## config.mk

```make
export PLATFORM = asap7
export DESIGN_NAME = prism_sp_puzzle_sw_fifo_port_flat
export DESIGN_NICKNAME = d
export VERILOG_FILES = /design/src/rtl/prism_sp_puzzle_sw_fifo_port_pkg.sv /design/src/rtl/prism_sp_puzzle_sw_fifo_port_if.sv /design/src/rtl/prism_sp_puzzle_sw_fifo_port_sync_fifo.sv /design/src/rtl/prism_sp_puzzle_sw_fifo_port.sv /design/src/flat_wrapper.sv
export SDC_FILE = /design/constraint.sdc
export NUM_CORES = 1
export LEC_CHECK = 0
export BUFFER_PORTS_ARGS = -buffer_cell BUFx2_ASAP7_75t_R
export CAP_MARGIN = 20
export CORE_MARGIN = 1
export CORE_UTILIZATION = 27
export CORNER = BC
export CTS_CLUSTER_DIAMETER = 30
export DETAILED_ROUTE_END_ITERATION = 7
export HOLD_SLACK_MARGIN = 6.0
export SYNTH_ARGS = -nofsm -noshare
export SYNTH_HDL_FRONTEND = slang
export SYNTH_HIERARCHICAL = 1
export SYNTH_MINIMUM_KEEP_SIZE = 0
export SYNTH_SLANG_ARGS = --single-unit
```

## constraint.sdc

```tcl
# times in ps, capacitances in fF
create_clock -name clock -period 850 [get_ports clock]
set_clock_uncertainty 15 [all_clocks]
set_input_delay 170 -clock clock [delete_from_list [all_inputs] [get_ports clock]]
set_output_delay 170 -clock clock [all_outputs]
set_load 3 [all_outputs]
```

## src/rtl/prism_sp_puzzle_sw_fifo_port_pkg.sv

```systemverilog
// Shared register map and bit positions for the software puzzle FIFO endpoint.
package prism_sp_pkg;

  typedef enum logic [1:0] {
    REG_TXDATA  = 2'd0,
    REG_RXDATA  = 2'd1,
    REG_STATUS  = 2'd2,
    REG_CONTROL = 2'd3
  } reg_addr_e;

  localparam int ST_TX_LEVEL_LSB = 0;
  localparam int ST_RX_LEVEL_LSB = 8;
  localparam int ST_TX_FULL      = 16;
  localparam int ST_RX_EMPTY     = 17;
  localparam int ST_TX_OVF       = 18;
  localparam int ST_TX_UDF       = 19;
  localparam int ST_RX_OVF       = 20;
  localparam int ST_RX_UDF       = 21;

  localparam int CTL_FLUSH_TX    = 0;
  localparam int CTL_FLUSH_RX    = 1;
  localparam int CTL_CLR_STICKY  = 2;

endpackage

```

## src/rtl/prism_sp_puzzle_sw_fifo_port_if.sv

```systemverilog
// CPU register bus plus puzzle fifo_read/fifo_write channels of the software endpoint.
interface prism_sp_puzzle_sw_fifo_port_if #(
  parameter int DATA_WIDTH = 32
);
  logic                  reg_wr_en;
  logic                  reg_rd_en;
  logic [1:0]            reg_addr;
  logic [DATA_WIDTH-1:0] reg_wdata;
  logic [DATA_WIDTH-1:0] reg_rdata;
  logic                  reg_rvalid;
  logic                  fr_rd_en;
  logic [DATA_WIDTH-1:0] fr_rd_data;
  logic                  fr_empty;
  logic                  fw_wr_en;
  logic [DATA_WIDTH-1:0] fw_wr_data;
  logic                  fw_full;
  logic                  irq;

  modport master (
    output reg_wr_en, reg_rd_en, reg_addr, reg_wdata, fr_rd_en, fw_wr_en, fw_wr_data,
    input  reg_rdata, reg_rvalid, fr_rd_data, fr_empty, fw_full, irq
  );

  modport slave (
    input  reg_wr_en, reg_rd_en, reg_addr, reg_wdata, fr_rd_en, fw_wr_en, fw_wr_data,
    output reg_rdata, reg_rvalid, fr_rd_data, fr_empty, fw_full, irq
  );
endinterface

```

## src/rtl/prism_sp_puzzle_sw_fifo_port_sync_fifo.sv

```systemverilog
// Synchronous FWFT FIFO with level, flush and single-cycle overflow/underflow pulses.
module prism_sp_sync_fifo #(
  parameter int DATA_WIDTH = 32,
  parameter int DEPTH      = 16
) (
  input  logic                    clk,
  input  logic                    rst,
  input  logic                    push,
  input  logic                    pop,
  input  logic                    flush,
  input  logic [DATA_WIDTH-1:0]   din,
  output logic [DATA_WIDTH-1:0]   dout,
  output logic [$clog2(DEPTH):0]  level,
  output logic                    full,
  output logic                    empty,
  output logic                    ovf,
  output logic                    udf
);
  localparam int PTR_W   = $clog2(DEPTH);
  localparam int LEVEL_W = PTR_W + 1;

  logic [DATA_WIDTH-1:0] mem [DEPTH];
  logic [PTR_W-1:0]      wr_ptr;
  logic [PTR_W-1:0]      rd_ptr;
  logic                  push_ok;
  logic                  pop_ok;

  // Full/empty gate push/pop from the pre-edge level; flush suppresses both and their flags.
  always_comb begin
    full    = (level == LEVEL_W'(DEPTH));
    empty   = (level == '0);
    push_ok = push && !full && !flush;
    pop_ok  = pop && !empty && !flush;
    ovf     = push && full && !flush;
    udf     = pop && empty && !flush;
    dout    = empty ? '0 : mem[rd_ptr];
  end

  always_ff @(posedge clk) begin
    if (push_ok) begin
      mem[wr_ptr] <= din;
    end
  end

  always_ff @(posedge clk) begin
    if (rst || flush) begin
      wr_ptr <= '0;
      rd_ptr <= '0;
      level  <= '0;
    end else begin
      if (push_ok) begin
        wr_ptr <= wr_ptr + PTR_W'(1);
      end
      if (pop_ok) begin
        rd_ptr <= rd_ptr + PTR_W'(1);
      end
      unique case ({push_ok, pop_ok})
        2'b10:   level <= level + LEVEL_W'(1);
        2'b01:   level <= level - LEVEL_W'(1);
        default: level <= level;
      endcase
    end
  end

endmodule

```

## src/rtl/prism_sp_puzzle_sw_fifo_port.sv

```systemverilog
// Software endpoint for one puzzle FIFO channel pair: TX/RX queues, register decode,
// sticky error flags and the registered read-data path.
module prism_sp_puzzle_sw_fifo_port
  import prism_sp_pkg::*;
#(
  parameter int DATA_WIDTH = 32,
  parameter int DEPTH      = 16
) (
  input logic                          clock,
  input logic                          reset,
  prism_sp_puzzle_sw_fifo_port_if.slave bus
);
  localparam int LEVEL_W = $clog2(DEPTH) + 1;

  reg_addr_e             addr;
  logic                  ctl_wr;
  logic                  tx_push;
  logic                  tx_flush;
  logic                  rx_pop;
  logic                  rx_flush;
  logic                  clr_sticky;
  logic                  rx_hit;

  logic [DATA_WIDTH-1:0] tx_head;
  logic [DATA_WIDTH-1:0] rx_head;
  logic [LEVEL_W-1:0]    tx_level;
  logic [LEVEL_W-1:0]    rx_level;
  logic                  tx_full;
  logic                  tx_empty;
  logic                  rx_full;
  logic                  rx_empty;
  logic                  tx_ovf_p;
  logic                  tx_udf_p;
  logic                  rx_ovf_p;
  logic                  rx_udf_p;

  logic                  tx_ovf_q;
  logic                  tx_udf_q;
  logic                  rx_ovf_q;
  logic                  rx_udf_q;

  logic [DATA_WIDTH-1:0] status;
  logic [DATA_WIDTH-1:0] rdata_d;
  logic [DATA_WIDTH-1:0] rdata_q;
  logic                  rvalid_q;

  assign addr = reg_addr_e'(bus.reg_addr);

  always_comb begin
    ctl_wr     = bus.reg_wr_en && (addr == REG_CONTROL);
    tx_push    = bus.reg_wr_en && (addr == REG_TXDATA);
    rx_pop     = bus.reg_rd_en && (addr == REG_RXDATA);
    tx_flush   = ctl_wr && bus.reg_wdata[CTL_FLUSH_TX];
    rx_flush   = ctl_wr && bus.reg_wdata[CTL_FLUSH_RX];
    clr_sticky = ctl_wr && bus.reg_wdata[CTL_CLR_STICKY];
    rx_hit     = rx_pop && !rx_empty && !rx_flush;
  end

  prism_sp_sync_fifo #(
    .DATA_WIDTH (DATA_WIDTH),
    .DEPTH      (DEPTH)
  ) u_tx_fifo (
    .clk   (clock),
    .rst   (reset),
    .push  (tx_push),
    .pop   (bus.fr_rd_en),
    .flush (tx_flush),
    .din   (bus.reg_wdata),
    .dout  (tx_head),
    .level (tx_level),
    .full  (tx_full),
    .empty (tx_empty),
    .ovf   (tx_ovf_p),
    .udf   (tx_udf_p)
  );

  prism_sp_sync_fifo #(
    .DATA_WIDTH (DATA_WIDTH),
    .DEPTH      (DEPTH)
  ) u_rx_fifo (
    .clk   (clock),
    .rst   (reset),
    .push  (bus.fw_wr_en),
    .pop   (rx_pop),
    .flush (rx_flush),
    .din   (bus.fw_wr_data),
    .dout  (rx_head),
    .level (rx_level),
    .full  (rx_full),
    .empty (rx_empty),
    .ovf   (rx_ovf_p),
    .udf   (rx_udf_p)
  );

  always_comb begin
    status                              = '0;
    status[ST_TX_LEVEL_LSB +: LEVEL_W]  = tx_level;
    status[ST_RX_LEVEL_LSB +: LEVEL_W]  = rx_level;
    status[ST_TX_FULL]                  = tx_full;
    status[ST_RX_EMPTY]                 = rx_empty;
    status[ST_TX_OVF]                   = tx_ovf_q;
    status[ST_TX_UDF]                   = tx_udf_q;
    status[ST_RX_OVF]                   = rx_ovf_q;
    status[ST_RX_UDF]                   = rx_udf_q;
  end

  always_comb begin
    rdata_d = '0;
    if (bus.reg_rd_en) begin
      unique case (addr)
        REG_RXDATA: rdata_d = rx_hit ? rx_head : '0;
        REG_STATUS: rdata_d = status;
        default:    rdata_d = '0;
      endcase
    end
  end

  // A fresh error pulse outranks a same-cycle clear so no event is lost.
  always_ff @(posedge clock) begin
    if (reset) begin
      tx_ovf_q <= 1'b0;
      tx_udf_q <= 1'b0;
      rx_ovf_q <= 1'b0;
      rx_udf_q <= 1'b0;
      rdata_q  <= '0;
      rvalid_q <= 1'b0;
    end else begin
      tx_ovf_q <= (tx_ovf_q && !clr_sticky) || tx_ovf_p;
      tx_udf_q <= (tx_udf_q && !clr_sticky) || tx_udf_p;
      rx_ovf_q <= (rx_ovf_q && !clr_sticky) || rx_ovf_p;
      rx_udf_q <= (rx_udf_q && !clr_sticky) || rx_udf_p;
      rdata_q  <= rdata_d;
      rvalid_q <= bus.reg_rd_en;
    end
  end

  assign bus.reg_rdata  = rdata_q;
  assign bus.reg_rvalid = rvalid_q;
  assign bus.fr_rd_data = tx_head;
  assign bus.fr_empty   = tx_empty;
  assign bus.fw_full    = rx_full;
  assign bus.irq        = !rx_empty || tx_ovf_q || tx_udf_q || rx_ovf_q || rx_udf_q;

endmodule

```

## src/flat_wrapper.sv

```systemverilog
// flat-port wrapper written by rule: the top's interface ports become plain ports
module prism_sp_puzzle_sw_fifo_port_flat import prism_sp_pkg::*;
#(
  parameter int DATA_WIDTH = 32,
  parameter int DEPTH      = 16
)
  (clock, reset, bus_reg_wr_en, bus_reg_rd_en, bus_reg_addr, bus_reg_wdata, bus_fr_rd_en, bus_fw_wr_en, bus_fw_wr_data, bus_reg_rdata, bus_reg_rvalid, bus_fr_rd_data, bus_fr_empty, bus_fw_full, bus_irq);
  prism_sp_puzzle_sw_fifo_port_if #(.DATA_WIDTH(DATA_WIDTH)) bus_i ();
  input logic clock;
  input logic reset;
  input wire logic [$bits(bus_i.reg_wr_en)-1:0] bus_reg_wr_en;
  input wire logic [$bits(bus_i.reg_rd_en)-1:0] bus_reg_rd_en;
  input wire logic [$bits(bus_i.reg_addr)-1:0] bus_reg_addr;
  input wire logic [$bits(bus_i.reg_wdata)-1:0] bus_reg_wdata;
  input wire logic [$bits(bus_i.fr_rd_en)-1:0] bus_fr_rd_en;
  input wire logic [$bits(bus_i.fw_wr_en)-1:0] bus_fw_wr_en;
  input wire logic [$bits(bus_i.fw_wr_data)-1:0] bus_fw_wr_data;
  output wire logic [$bits(bus_i.reg_rdata)-1:0] bus_reg_rdata;
  output wire logic [$bits(bus_i.reg_rvalid)-1:0] bus_reg_rvalid;
  output wire logic [$bits(bus_i.fr_rd_data)-1:0] bus_fr_rd_data;
  output wire logic [$bits(bus_i.fr_empty)-1:0] bus_fr_empty;
  output wire logic [$bits(bus_i.fw_full)-1:0] bus_fw_full;
  output wire logic [$bits(bus_i.irq)-1:0] bus_irq;
  assign bus_i.reg_wr_en = bus_reg_wr_en;
  assign bus_i.reg_rd_en = bus_reg_rd_en;
  assign bus_i.reg_addr = bus_reg_addr;
  assign bus_i.reg_wdata = bus_reg_wdata;
  assign bus_i.fr_rd_en = bus_fr_rd_en;
  assign bus_i.fw_wr_en = bus_fw_wr_en;
  assign bus_i.fw_wr_data = bus_fw_wr_data;
  assign bus_reg_rdata = bus_i.reg_rdata;
  assign bus_reg_rvalid = bus_i.reg_rvalid;
  assign bus_fr_rd_data = bus_i.fr_rd_data;
  assign bus_fr_empty = bus_i.fr_empty;
  assign bus_fw_full = bus_i.fw_full;
  assign bus_irq = bus_i.irq;
  prism_sp_puzzle_sw_fifo_port #(.DATA_WIDTH(DATA_WIDTH), .DEPTH(DEPTH)) u_core (.clock(clock), .reset(reset), .bus(bus_i));
endmodule
```

# Word level (Yosys, flattened, before mapping)
# Memory sizes are Yosys's and may differ from the RTL's. A register that Yosys moved wholly into a read port is not among the register bits.
# Index checks and enable logic that the tools add are counted.
dict set report word_totals {
  register_bits 63
  ram_bits 1024
  inputBits 72
  out_inout_bits 68
  elab_cells 95
  mem_count 2
}
# memory depth word_bits rd rd_ports_with_merged_regs wr line_no
set mem_list {}
lappend mem_list {u_core.u_rx_fifo.mem 16 32 1 1 1 prism_sp_puzzle_sw_fifo_port_sync_fifo.sv:22} ;# logic [DATA_WIDTH-1:0] mem [DEPTH];
lappend mem_list {u_core.u_tx_fifo.mem 16 32 1 1 1 prism_sp_puzzle_sw_fifo_port_sync_fifo.sv:22}
dict set report op_classes {
  add_sub_neg 8
  eq_ne 9
  n_mux 14
  bitwise 1
  n_reduce_logical 49
}
# cell count
set op_table {}
lappend op_table {{2-to-1 mux 32 bit} 3}
lappend op_table {{case mux 32 bit (2 select lines)} 1}
lappend op_table {{logical AND 1 bit} 26}
lappend op_table {{case mux 5 bit (2 select lines)} 2}
lappend op_table {{adder 4 x 1 -> 4 bit, second input constant} 4}
lappend op_table {{2-to-1 mux 4 bit} 4}
lappend op_table {{adder 5 x 1 -> 5 bit, second input constant} 2}
lappend op_table {{equality test 5 bit, second input constant} 2}
lappend op_table {{logical NOT 5 bit} 2}
lappend op_table {{logical OR 1 bit} 10}
lappend op_table {{subtractor 5 x 1 -> 5 bit, second input constant} 2}
lappend op_table {{equality test 2 bit, second input constant} 4}
lappend op_table {{logical NOT 1 bit} 7}
lappend op_table {{equality test 2 x 1 -> 1 bit, second input constant} 3}
lappend op_table {{2-to-1 mux 1 bit} 4}
lappend op_table {{nonzero test 2 bit} 2}
lappend op_table {{logical NOT 2 bit} 1}
lappend op_table {{OR reduction 2 bit} 1}
lappend op_table {{inverter 1 bit} 1}

# Depth between registers and ports, before layout
# Gate-level depths: netlist of the first run.
dict set report logic_depth {
  ltp_word 7
  ltp_mapped 16
  mapped_depth_nobuf 13
}

# Modules after synthesis
# The synthesis of the first run kept the hierarchy.
# mod n_inst cells_per_inst area_per_inst_um2 seq_area_each_um2
set modules_own_cells {}
lappend modules_own_cells {prism_sp_sync_fifo 2 2865 365.652 154.256}
lappend modules_own_cells {prism_sp_puzzle_sw_fifo_port 1 174 23.168 10.789}

# Worst setup path before layout of the first run
# No wires, ideal clock.
dict set report synth_path {
  path_kind {input to register}
  startpoint {in bus_reg_addr[1]}
  endpoint {reg u_core.u_tx_fifo.level[3]}
  setup_time_ps 15.0
  t_arrival_ps 462.9
  required_time_ps 820.0
  setup_slack_ps 357.0
  stages 16
  path_buffers 3
  path_cell_list {BUFx6f INVx5 BUFx3 AND3x1 INVx1 AOI211x1 BUFx6f NOR2x1 FAx1 INVx1 FAx1 INVx1 OR3x1 OA33x2 XNOR2x2 AND2x2}
}
dict set report synth_via {
  word_cells_on_any_way 14
  cone_classes {eq/ne (3); mux (1); reduce/logical (10)}
}
# element line_no
set synth_lines {}
lappend synth_lines {{start: declaration} flat_wrapper.sv:13} ;# input wire logic [$bits(bus_i.reg_addr)-1:0] bus_reg_addr;
lappend synth_lines {{logical NOT 2 bit (*)} prism_sp_puzzle_sw_fifo_port.sv:51} ;# tx_push = bus.reg_wr_en && (addr == REG_TXDATA);
lappend synth_lines {{logical AND 1 bit (*)} prism_sp_puzzle_sw_fifo_port.sv:51}
lappend synth_lines {{via u_core.tx_push} prism_sp_puzzle_sw_fifo_port.sv:17} ;# logic tx_push;
lappend synth_lines {{logical AND 1 bit (*) (2 in a row)} prism_sp_puzzle_sw_fifo_port_sync_fifo.sv:32} ;# push_ok = push && !full && !flush;
lappend synth_lines {{equality test 2 x 1 -> 1 bit / equality test 2 bit (equally long branches)} prism_sp_puzzle_sw_fifo_port_sync_fifo.sv:57} ;# unique case ({push_ok, pop_ok})
lappend synth_lines {{case mux 5 bit (2 select lines) / nonzero test 2 bit (equally long branches)} n/a}
lappend synth_lines {{end signal: assignment} prism_sp_puzzle_sw_fifo_port_sync_fifo.sv:58} ;# 2'b10: level <= level + LEVEL_W'(1);
lappend synth_lines {{end signal: assignment} prism_sp_puzzle_sw_fifo_port_sync_fifo.sv:59} ;# 2'b01: level <= level - LEVEL_W'(1);
lappend synth_lines {{end signal: assignment} prism_sp_puzzle_sw_fifo_port_sync_fifo.sv:60} ;# default: level <= level;
lappend synth_lines {{end: declaration} prism_sp_puzzle_sw_fifo_port_sync_fifo.sv:13} ;# output logic [$clog2(DEPTH):0] level,
# Mark *: on every way through the listed nets, which the timed path passes. The rest lies on a longest branch.
# A chain may end at the register's enable or synchronous reset.

==> results of run 1 <==
final timing paths:
path / startpoint / to / slack (ps) / depth (start not counted)
min: u_core/u_rx_fifo/mem[5][6] / u_core/u_rx_fifo/mem[5][6] / 21 / 1
max: flop / bus_fr_rd_data[26] / 153 / 7
max reg2reg: flop / u_core/bus.reg_rdata[17] / 384 / 7
min reg2reg: u_core/u_rx_fifo/mem[5][6] / u_core/u_rx_fifo/mem[5][6] / 21 / 1
registers in the layout, summed over array words and instances (netlist names), 4 cells and up, named ones only:
signal	flops
u_core/u_rx_fifo/rd_ptr	4
u_core/u_tx_fifo/mem	512
u_core/u_rx_fifo/wr_ptr	4
u_core/u_rx_fifo/mem	512
u_core/bus.reg_rdata	32
u_core/u_tx_fifo/wr_ptr	4
u_core/u_tx_fifo/level	5
u_core/u_rx_fifo/level	5
u_core/u_tx_fifo/rd_ptr	4
power by group through the flow:
stage	Combinational, mW	Sequential (mW)	Clock (mW)
2_1_floorplan	1.27	2.53	0
3_3_place_gp	1.46	2.55	0
3_5_place_dp	1.47	2.55	0
4_1_cts	1.47	2.48	1.79
5_1_grt	1.55	2.49	1.84
6_report	1.48	2.48	1.77
critical path: cells and delay by family (launching register included):
family	cells	cell delay, ps
simple gates	1	21
compound gates	2	101
buf+inv	4	193
flops	1	42
layout make-up:
| cell class | count | area [µm²] | area share |
|---|---|---|---|
| Multi-Input combinational cell | 3627 | 359.2 | 0.4651 |
| Clock buffer | 87 | 29.44 | 0.03812 |
| Clock inverter | 16 | 3.003 | 0.003889 |
| Sequential cell | 1095 | 319.4 | 0.4136 |
| Timing Repair Buffer | 209 | 18.01 | 0.02332 |
| Inverter | 592 | 26.08 | 0.03378 |
| Tap cell | 587 | 17.12 | 0.02217 |
metal layers:
layer / share of wire / global-route usage
M2: 0.43 / 0.1540
M3: 0.48 / 0.1285
M4: 0.069 / 0.01107
M5: 0.025 / 0.01036
M6: 0 / 0
M7: 0 / 0
kinds of logic (layout without fill, tap and decap cells):
logic type	Yosys count	count (layout)	synth area share
AND/OR/NAND/NOR	1973	1973	0.2363
flip-flops	1095	1095	0.4232
buffers and inverters	1182	904	0.1033
adder cells (fa/ha/maj)	4	4	0.001082
XOR/XNOR	15	15	0.003208
AO/OA/AOI/OAI	1635	1635	0.2329
per-stage QoR:
stage	total power, mW	area, µm²	hold slack [ps]
finish	5.734	772.2	21.19
global route	5.878	772.2	21.80
CTS	5.744	771.6	21.48
detailed placement	4.018	739.1	21.20
global placement	4.007	738.5	20.99
floorplan	3.800	754.5	20.23
placed cells by master (no fill, tap or decap), types with 9 or more instances in the layout:
| cell type | instances |
|---|---|
| AND2x2 | 27 |
| AND2x4 | 10 |
| AND3x1 | 33 |
| AND5x1 | 19 |
| AND5x2 | 9 |
| AO21x1 | 331 |
| AO21x2 | 56 |
| AO33x2 | 64 |
| BUFx16f | 9 |
| BUFx2 | 146 |
| BUFx24 | 55 |
| BUFx3 | 52 |
| BUFx4f | 12 |
| BUFx6f | 14 |
| DFFHQNx1 | 1089 |
| INVx1 | 583 |
| NAND2x1 | 1114 |
| NAND2x2 | 56 |
| NOR2x1 | 396 |
| OA211x2 | 516 |
| OA21x2 | 464 |
| OAI21x1 | 194 |
| OR3x1 | 266 |
| OR3x2 | 10 |
| XNOR2x2 | 12 |
==> impl_metrics.toml, run 1 <==
[run_status]
status = "complete, but fails checks"
violations = "slew limit"

[sta]
setup_viol = 0
max_freq_mhz = 1434
worst_slack_ps = 152.6
setup_tns_ps = 0
finalHoldViolCount = 0
period_share = 0.8205
tightest_slew_ps = 361.8
slew_violations = 48
slew-limit-headroom = -0.1307
min_period_ps = 697.4
rsz0062_at_grt = "no"

[drt]
vias = 47681
first_iter_violations = 1223
route.m3.wl_um = 7814
drt-wirelength-per-cell_um = 2.623
firstDrtPassIters = 4
wl_m4_um = 1130
wl_m2_um = 6941
viasPerCell = 7.674
drt-total-wl_um = 16300
ant_nets = 0
drc = 0

[yosys]
yosys.area.top_type = "DFFHQNx1"
synth-main-ff-cell = "DFFHQNx1"
synth.area.top_cells = "DFFHQNx1, NAND2x1, OA211x2"
synthTopCellsByCount = "NAND2x1, DFFHQNx1, INVx1"
synth_cell_types = 41
synthArstFlopShare = 0
synth_most_common_cell = "NAND2x1"
syn-instance-count = 5904
syn-num-nets = 5980
yosysSeqAreaShare = 0.4232
synth.ff_latch_count = 1095
synthesis.area_um2 = 754.5
synth_area_per_cell_um2 = 0.1278
yosysTopAreaCellShare = 0.4232
ys_warn_count = 35

[power_and_ir_drop]
p_sw_mw = 1.541
power_leakage_nw = 520.4
p_int_mw = 4.192
pwr-share-clk = 0.309
swShare = 0.2688
power_frac_seq = 0.432
comb_power_share = 0.259
power_density_mw_per_mm2 = 7425
irDropWorstVdd_mv = 3.583

[setup_path]
path_max_fanout = 129
arrival_ps = 512
critPathMaxStageDelay_ps = 83
worstPathCellList = "BUFx6f -> INVx2 -> BUFx3 -> OA211x2 -> OR3x1 -> AO33x2 -> BUFx2"
critPathSlowestCell = "INVx2"
setup.worst_path.start_class = "flop"
worst-setup-path-type = "flop to output pin"
required_ps = 665
end_kind = "output pin"

[floorplanning]
start_util = 0.2713
rows = 195
io_pins = 140
dieWidth_um = 54.86
core_mm2 = 0.002781
die_h_um = 54.86
die-area_mm2 = 0.003010

[clocking]
postCtsSetupBuffers = 0
clk_latency_ps = 76
clkSinkCount = 1095
cts_tree = "built"
post_cts_resized = 0
htree_levels = 2
cts_root_buf = "BUFx16f"
clk_pin_slew_ps = 17
clockBufferDepth = 3
ctsHoldBuffers = 0
cts_inserted_buffers = 55

[finish]
drive_gt1_frac = 0.2798
final_nets = 5656
num_antenna_cells = 0
syn_to_final_growth_pct = 2.354
finalNonFillerCells = 6213
nFillCells = 11701
final_util = 0.2777

[place]
post-place-ws_ps = 228.1
place_congestion = 0.5332
dpl.cell_count = 6108
dpl.hpwl_um = 9536
portBuffers = 139

[global_route]
grt_pass1_vias = 41998
grt_pass1_wl_um = 24300
grt_usage = 0.06266
grt_max_degree = 132
grt-ovfl-total = 0

[worst_hold_path]
hp-class = "flop to flop"

[job]
maxCapViolations = 0
Power figures use the tool's default switching activity.
==> run 2, diff against run 1 <==
- clock period: 850 -> 665 ps (I/O delays scaled with it)
==> run 2 against run 1 <==
The flow still finishes with violations (slew limit). Routed wire length rose by 2.1%. Worst setup slack got worse by 72 ps. Utilization barely moved. Cell count rose by 0.42%. Clock power rose by 23%. Register-to-register slack got worse by 120 ps. Critical endpoint is now bus_fr_rd_data[4]. First-iteration DRC count rose by 5.4%.
==> impl_metrics.toml, run 2 (synthesis gave the netlist of run 1 again) <==
[power_and_ir_drop]
fin_total_pwr_mw = 7.219
irDropWorstVdd_mv = 3.603
power_density_mw_per_mm2 = 9336
power_leakage_nw = 523.2

[finish]
final_nets = 5683
drive_gt1_frac = 0.2831
layout_common_cells = "NAND2x1, DFFHQNx1, INVx1"
final_util = 0.2781
syn_to_final_growth_pct = 2.485
layout_commonest_cell = "NAND2x1"
num_antenna_cells = 0
ff_latch_area_um2 = 319.4
nFillCells = 11886
multiInputGateArea_um2 = 359.2

[drt]
firstDrtPassIters = 4
drt-wirelength-per-cell_um = 2.667
vias = 48102
ant_nets = 0
first_iter_violations = 1289
drt-total-wl_um = 16640
drc = 0
viasPerCell = 7.710

[sta]
min_period_ps = 584.4
setup_tns_ps = 0
setup_viol = 0
max_freq_mhz = 1711
tightest_slew_ps = 339.8
rsz0062_at_grt = "no"
holdWs_ps = 21.18
slew_violations = 32
finalHoldViolCount = 0
slew-limit-headroom = -0.06179
period_share = 0.8788

[floorplanning]
start_util = 0.2713
die-area_mm2 = 0.003010
dieWidth_um = 54.86
io_pins = 140
die_h_um = 54.86
rows = 195
core_mm2 = 0.002781

[global_route]
grt_pass1_vias = 42712
grt_usage = 0.06357
grt_max_degree = 129
grt_pass1_wl_um = 24570
grt-ovfl-total = 0

[setup_path]
setup.worst_path.start_class = "flop"
arrival_ps = 436
end_kind = "output pin"
worst-setup-path-type = "flop to output pin"
path_max_fanout = 84
required_ps = 517

[clocking]
cts_root_buf = "BUFx16f"
clkSinkCount = 1095
clk_latency_ps = 77
ctsHoldBuffers = 0
clk_pin_slew_ps = 16
postCtsSetupBuffers = 0
cts_inserted_buffers = 55
cts_tree = "built"
clockBufferDepth = 3
htree_levels = 2
post_cts_resized = 0

[place]
place_congestion = 0.5351
dpl.hpwl_um = 9847
portBuffers = 139

[run_status]
status = "complete, but fails checks"
violations = "slew limit"

[worst_hold_path]
hp-class = "flop to flop"

[job]
maxCapViolations = 0
-- run 2: changes by cell type in the layout (fill, tap and decap cells not counted), moves of 2 or more --
cell          previous run  this run
BUFx3                   52        61
CKINVDCx9p33             0         2
BUFx6f                  14        33
BUFx16f                  9         7
BUFx24                  55        50
BUFx4f                  12        10
BUFx2                  146       150
BUFx12                   8        11
-- run 2: worst max-delay path, stage by stage, from the launching register on --
cell and delay [ps]:
DFFHQNx3 76, BUFx6f 35, BUFx16f 34, OA211x2 54, OR3x1 24, AO33x2 30
BUFx2 19
-- run 2: worst paths after layout --
check / start / end / slack [ps] / depth (start not counted)
setup / recovery: flop / bus_fr_rd_data[4] / 81 / 6
hold reg to reg: u_core/u_rx_fifo/mem[5][15] / u_core/u_rx_fifo/mem[5][15] / 21 / 1
hold / removal: u_core/u_rx_fifo/mem[5][15] / u_core/u_rx_fifo/mem[5][15] / 21 / 1
setup reg to reg: flop / u_core/bus.reg_rdata[30] / 268 / 6
-- run 2: report_power, final --
group | switching [mW] | internal [mW]
logic | 0.818 | 1.07
registers | 0.234 | 2.93
clock network | 0.908 | 1.26
total | 1.96 | 5.26
-- run 2: through the flow --
step | std cells | setup WS, ps | instance area [µm²]
final | 6239 | 80.63 | 773.2
after global routing | 6239 | 112.3 | 773.2
after CTS | 6237 | 123.4 | 772.6
after detailed placement | 6135 | 136.3 | 742.3
after global placement | 6134 | 140.4 | 742.1
after floorplan | 5904 | 209.0 | 754.5
-- run 2: cell type report --
cell class | instances | share of cell area
clock buffers | 87 | 0.03622
clock inverters | 15 | 0.002904
inverters | 592 | 0.03373
multi-input cells | 3627 | 0.4645
flip-flops and latches | 1095 | 0.4131
well taps | 587 | 0.02214
repair buffers | 236 | 0.02740
-- run 2: per-layer routing --
layer,GRT usage,routed length (µm),vias to the layer above
M7,0,0,-
M6,0,0,0
M5,0.01058,430,0
M4,0.01153,1146,186
M3,0.1298,7970,1996
M2,0.1565,7092,27144
M1,-,-,18776
==> run 3, diff against run 2 <==
- GPL_ROUTABILITY_DRIVEN: default -> 0
- PLACE_DENSITY: default -> 0.44
==> run 3 against run 2 <==
Critical path type unchanged. Hold slack hardly changed. Largest cell class unchanged. Sequential cell count did not move. Routed wire length up 9.3%. First-iteration DRC count fell by 20%. Combinational power barely moved. Critical path depth decreased by 1. Die area unchanged. Largest power group unchanged. Via count down 0.89%. Utilization rose by 0.29 points. Total power is 4.8% higher. The run now ends clean. Design area rose by 1.0%. Clock power up 16%.
==> impl_metrics.toml, run 3 (synthesis gave the netlist of run 1 again) <==
[sta]
worst_slack_ps = 87.14
slew_violations = 0
rsz0062_at_grt = "no"
setup_viol = 0
finalHoldViolCount = 0
slew-limit-headroom = 0.3428
min_period_ps = 577.9
tightest_slew_ps = 210.3
max_freq_mhz = 1731
period_share = 0.8690
setup_tns_ps = 0

[drt]
firstDrtPassIters = 4
viasPerCell = 7.608
ant_nets = 0
drt-total-wl_um = 18190
drt-wirelength-per-cell_um = 2.904
vias = 47674
drc = 0
first_iter_violations = 1034

[setup_path]
end_kind = "output pin"
critPathMaxStageDelay_ps = 95
arrival_ps = 430
worstPathCellList = "INVx2 -> BUFx3 -> OR3x1 -> AO33x2 -> BUFx2"
required_ps = 517
setup.worst_path.start_class = "flop"
critPathSlowestCell = "INVx2"
worst-setup-path-type = "flop to output pin"
path_max_fanout = 45

[finish]
layout_common_cells = "NAND2x1, DFFHQNx1, INVx1"
final_nets = 5702
nFillCells = 12227
layout_commonest_cell = "NAND2x1"
drive_gt1_frac = 0.2865
syn_to_final_growth_pct = 3.538
ff_latch_area_um2 = 319.4
multiInputGateArea_um2 = 359.2
num_antenna_cells = 0

[clocking]
cts_inserted_buffers = 61
htree_levels = 2
post_cts_resized = 0
ctsHoldBuffers = 0
clkSinkCount = 1095
clk_pin_slew_ps = 15
postCtsSetupBuffers = 0
cts_root_buf = "BUFx16f"
clockBufferDepth = 3
cts_tree = "built"
clk_latency_ps = 79

[floorplanning]
die-area_mm2 = 0.003010
dieWidth_um = 54.86
start_util = 0.2713
io_pins = 140
rows = 195
die_h_um = 54.86
core_mm2 = 0.002781

[global_route]
grt_usage = 0.06992
grt-ovfl-total = 0
grt_pass1_wl_um = 26210
grt_max_degree = 129
grt_pass1_vias = 42089

[place]
post-place-ws_ps = 141.6
dpl.hpwl_um = 10800
portBuffers = 139

[power_and_ir_drop]
power_density_mw_per_mm2 = 9682
power_leakage_nw = 533.0
fin_total_pwr_mw = 7.564
irDropWorstVdd_mv = 3.861

[worst_hold_path]
hp-class = "flop to flop"

[job]
maxCapViolations = 0

[run_status]
status = "finished, final reports clean"
-- run 3: cell types whose count changed in the layout (fill, tap and decap cells not counted), moves of 4 or more --
cell    previous run  this run
BUFx3             61        65
BUFx6f            33        43
BUFx2            150       140
BUFx24            50        64
INVx3              9        15
-- run 3: layout make-up --
cell class                      instances  area share
Sequential cell                      1095      0.4089
Inverter                              592     0.03339
Tap cell                              587     0.02191
Clock inverter                         25    0.004013
Multi-Input combinational cell       3627      0.4598
Clock buffer                           91     0.04291
Timing Repair Buffer                  249     0.02910
-- run 3: metrics by stage --
step                      hold slack (ps)    util  cells  area (µm²)
after floorplan                     20.23       -   5904       754.5
after global placement              20.92  0.2675   6148       743.9
after detailed placement            21.19  0.2678   6150       744.5
after CTS                           21.49  0.2809   6266       781.2
after global routing                21.77  0.2809   6266       781.2
final                               21.21  0.2809   6266       781.2
-- run 3: metal layers --
metal | GRT usage | routed length (µm) | share of wire
M7 | 0 | 0 | 0
M6 | 0 | 0 | 0
M5 | 0.01170 | 412 | 0.023
M4 | 0.01132 | 786 | 0.043
M3 | 0.1438 | 8783 | 0.48
M2 | 0.1722 | 8211 | 0.45
-- run 3: path summary, 6_finish.rpt --
kind              cells after the start  slack, ps                           to                   startpoint
setup / recovery                      5         87           bus_fr_rd_data[18]                         flop
hold reg to reg                       1         21  u_core/u_rx_fifo/mem[1][14]  u_core/u_rx_fifo/mem[1][14]
hold / removal                        1         21  u_core/u_rx_fifo/mem[1][14]  u_core/u_rx_fifo/mem[1][14]
setup reg to reg                      6        294     u_core/bus.reg_rdata[18]                         flop
-- run 3: power by group --
group          internal [mW]  switching, mW  leakage [nW]
combinational           1.05          0.809           349
sequential              2.93          0.246           147
clock                   1.54          0.980          36.3
-- run 3: worst max-delay path: cells and delay by family (launching register included) --
kind | cells | cell delay (ps)
AOI/OAI and AO/OA | 1 | 35
DFF | 1 | 80
and+or+nand+nor | 1 | 28
buffers and inverters | 3 | 170
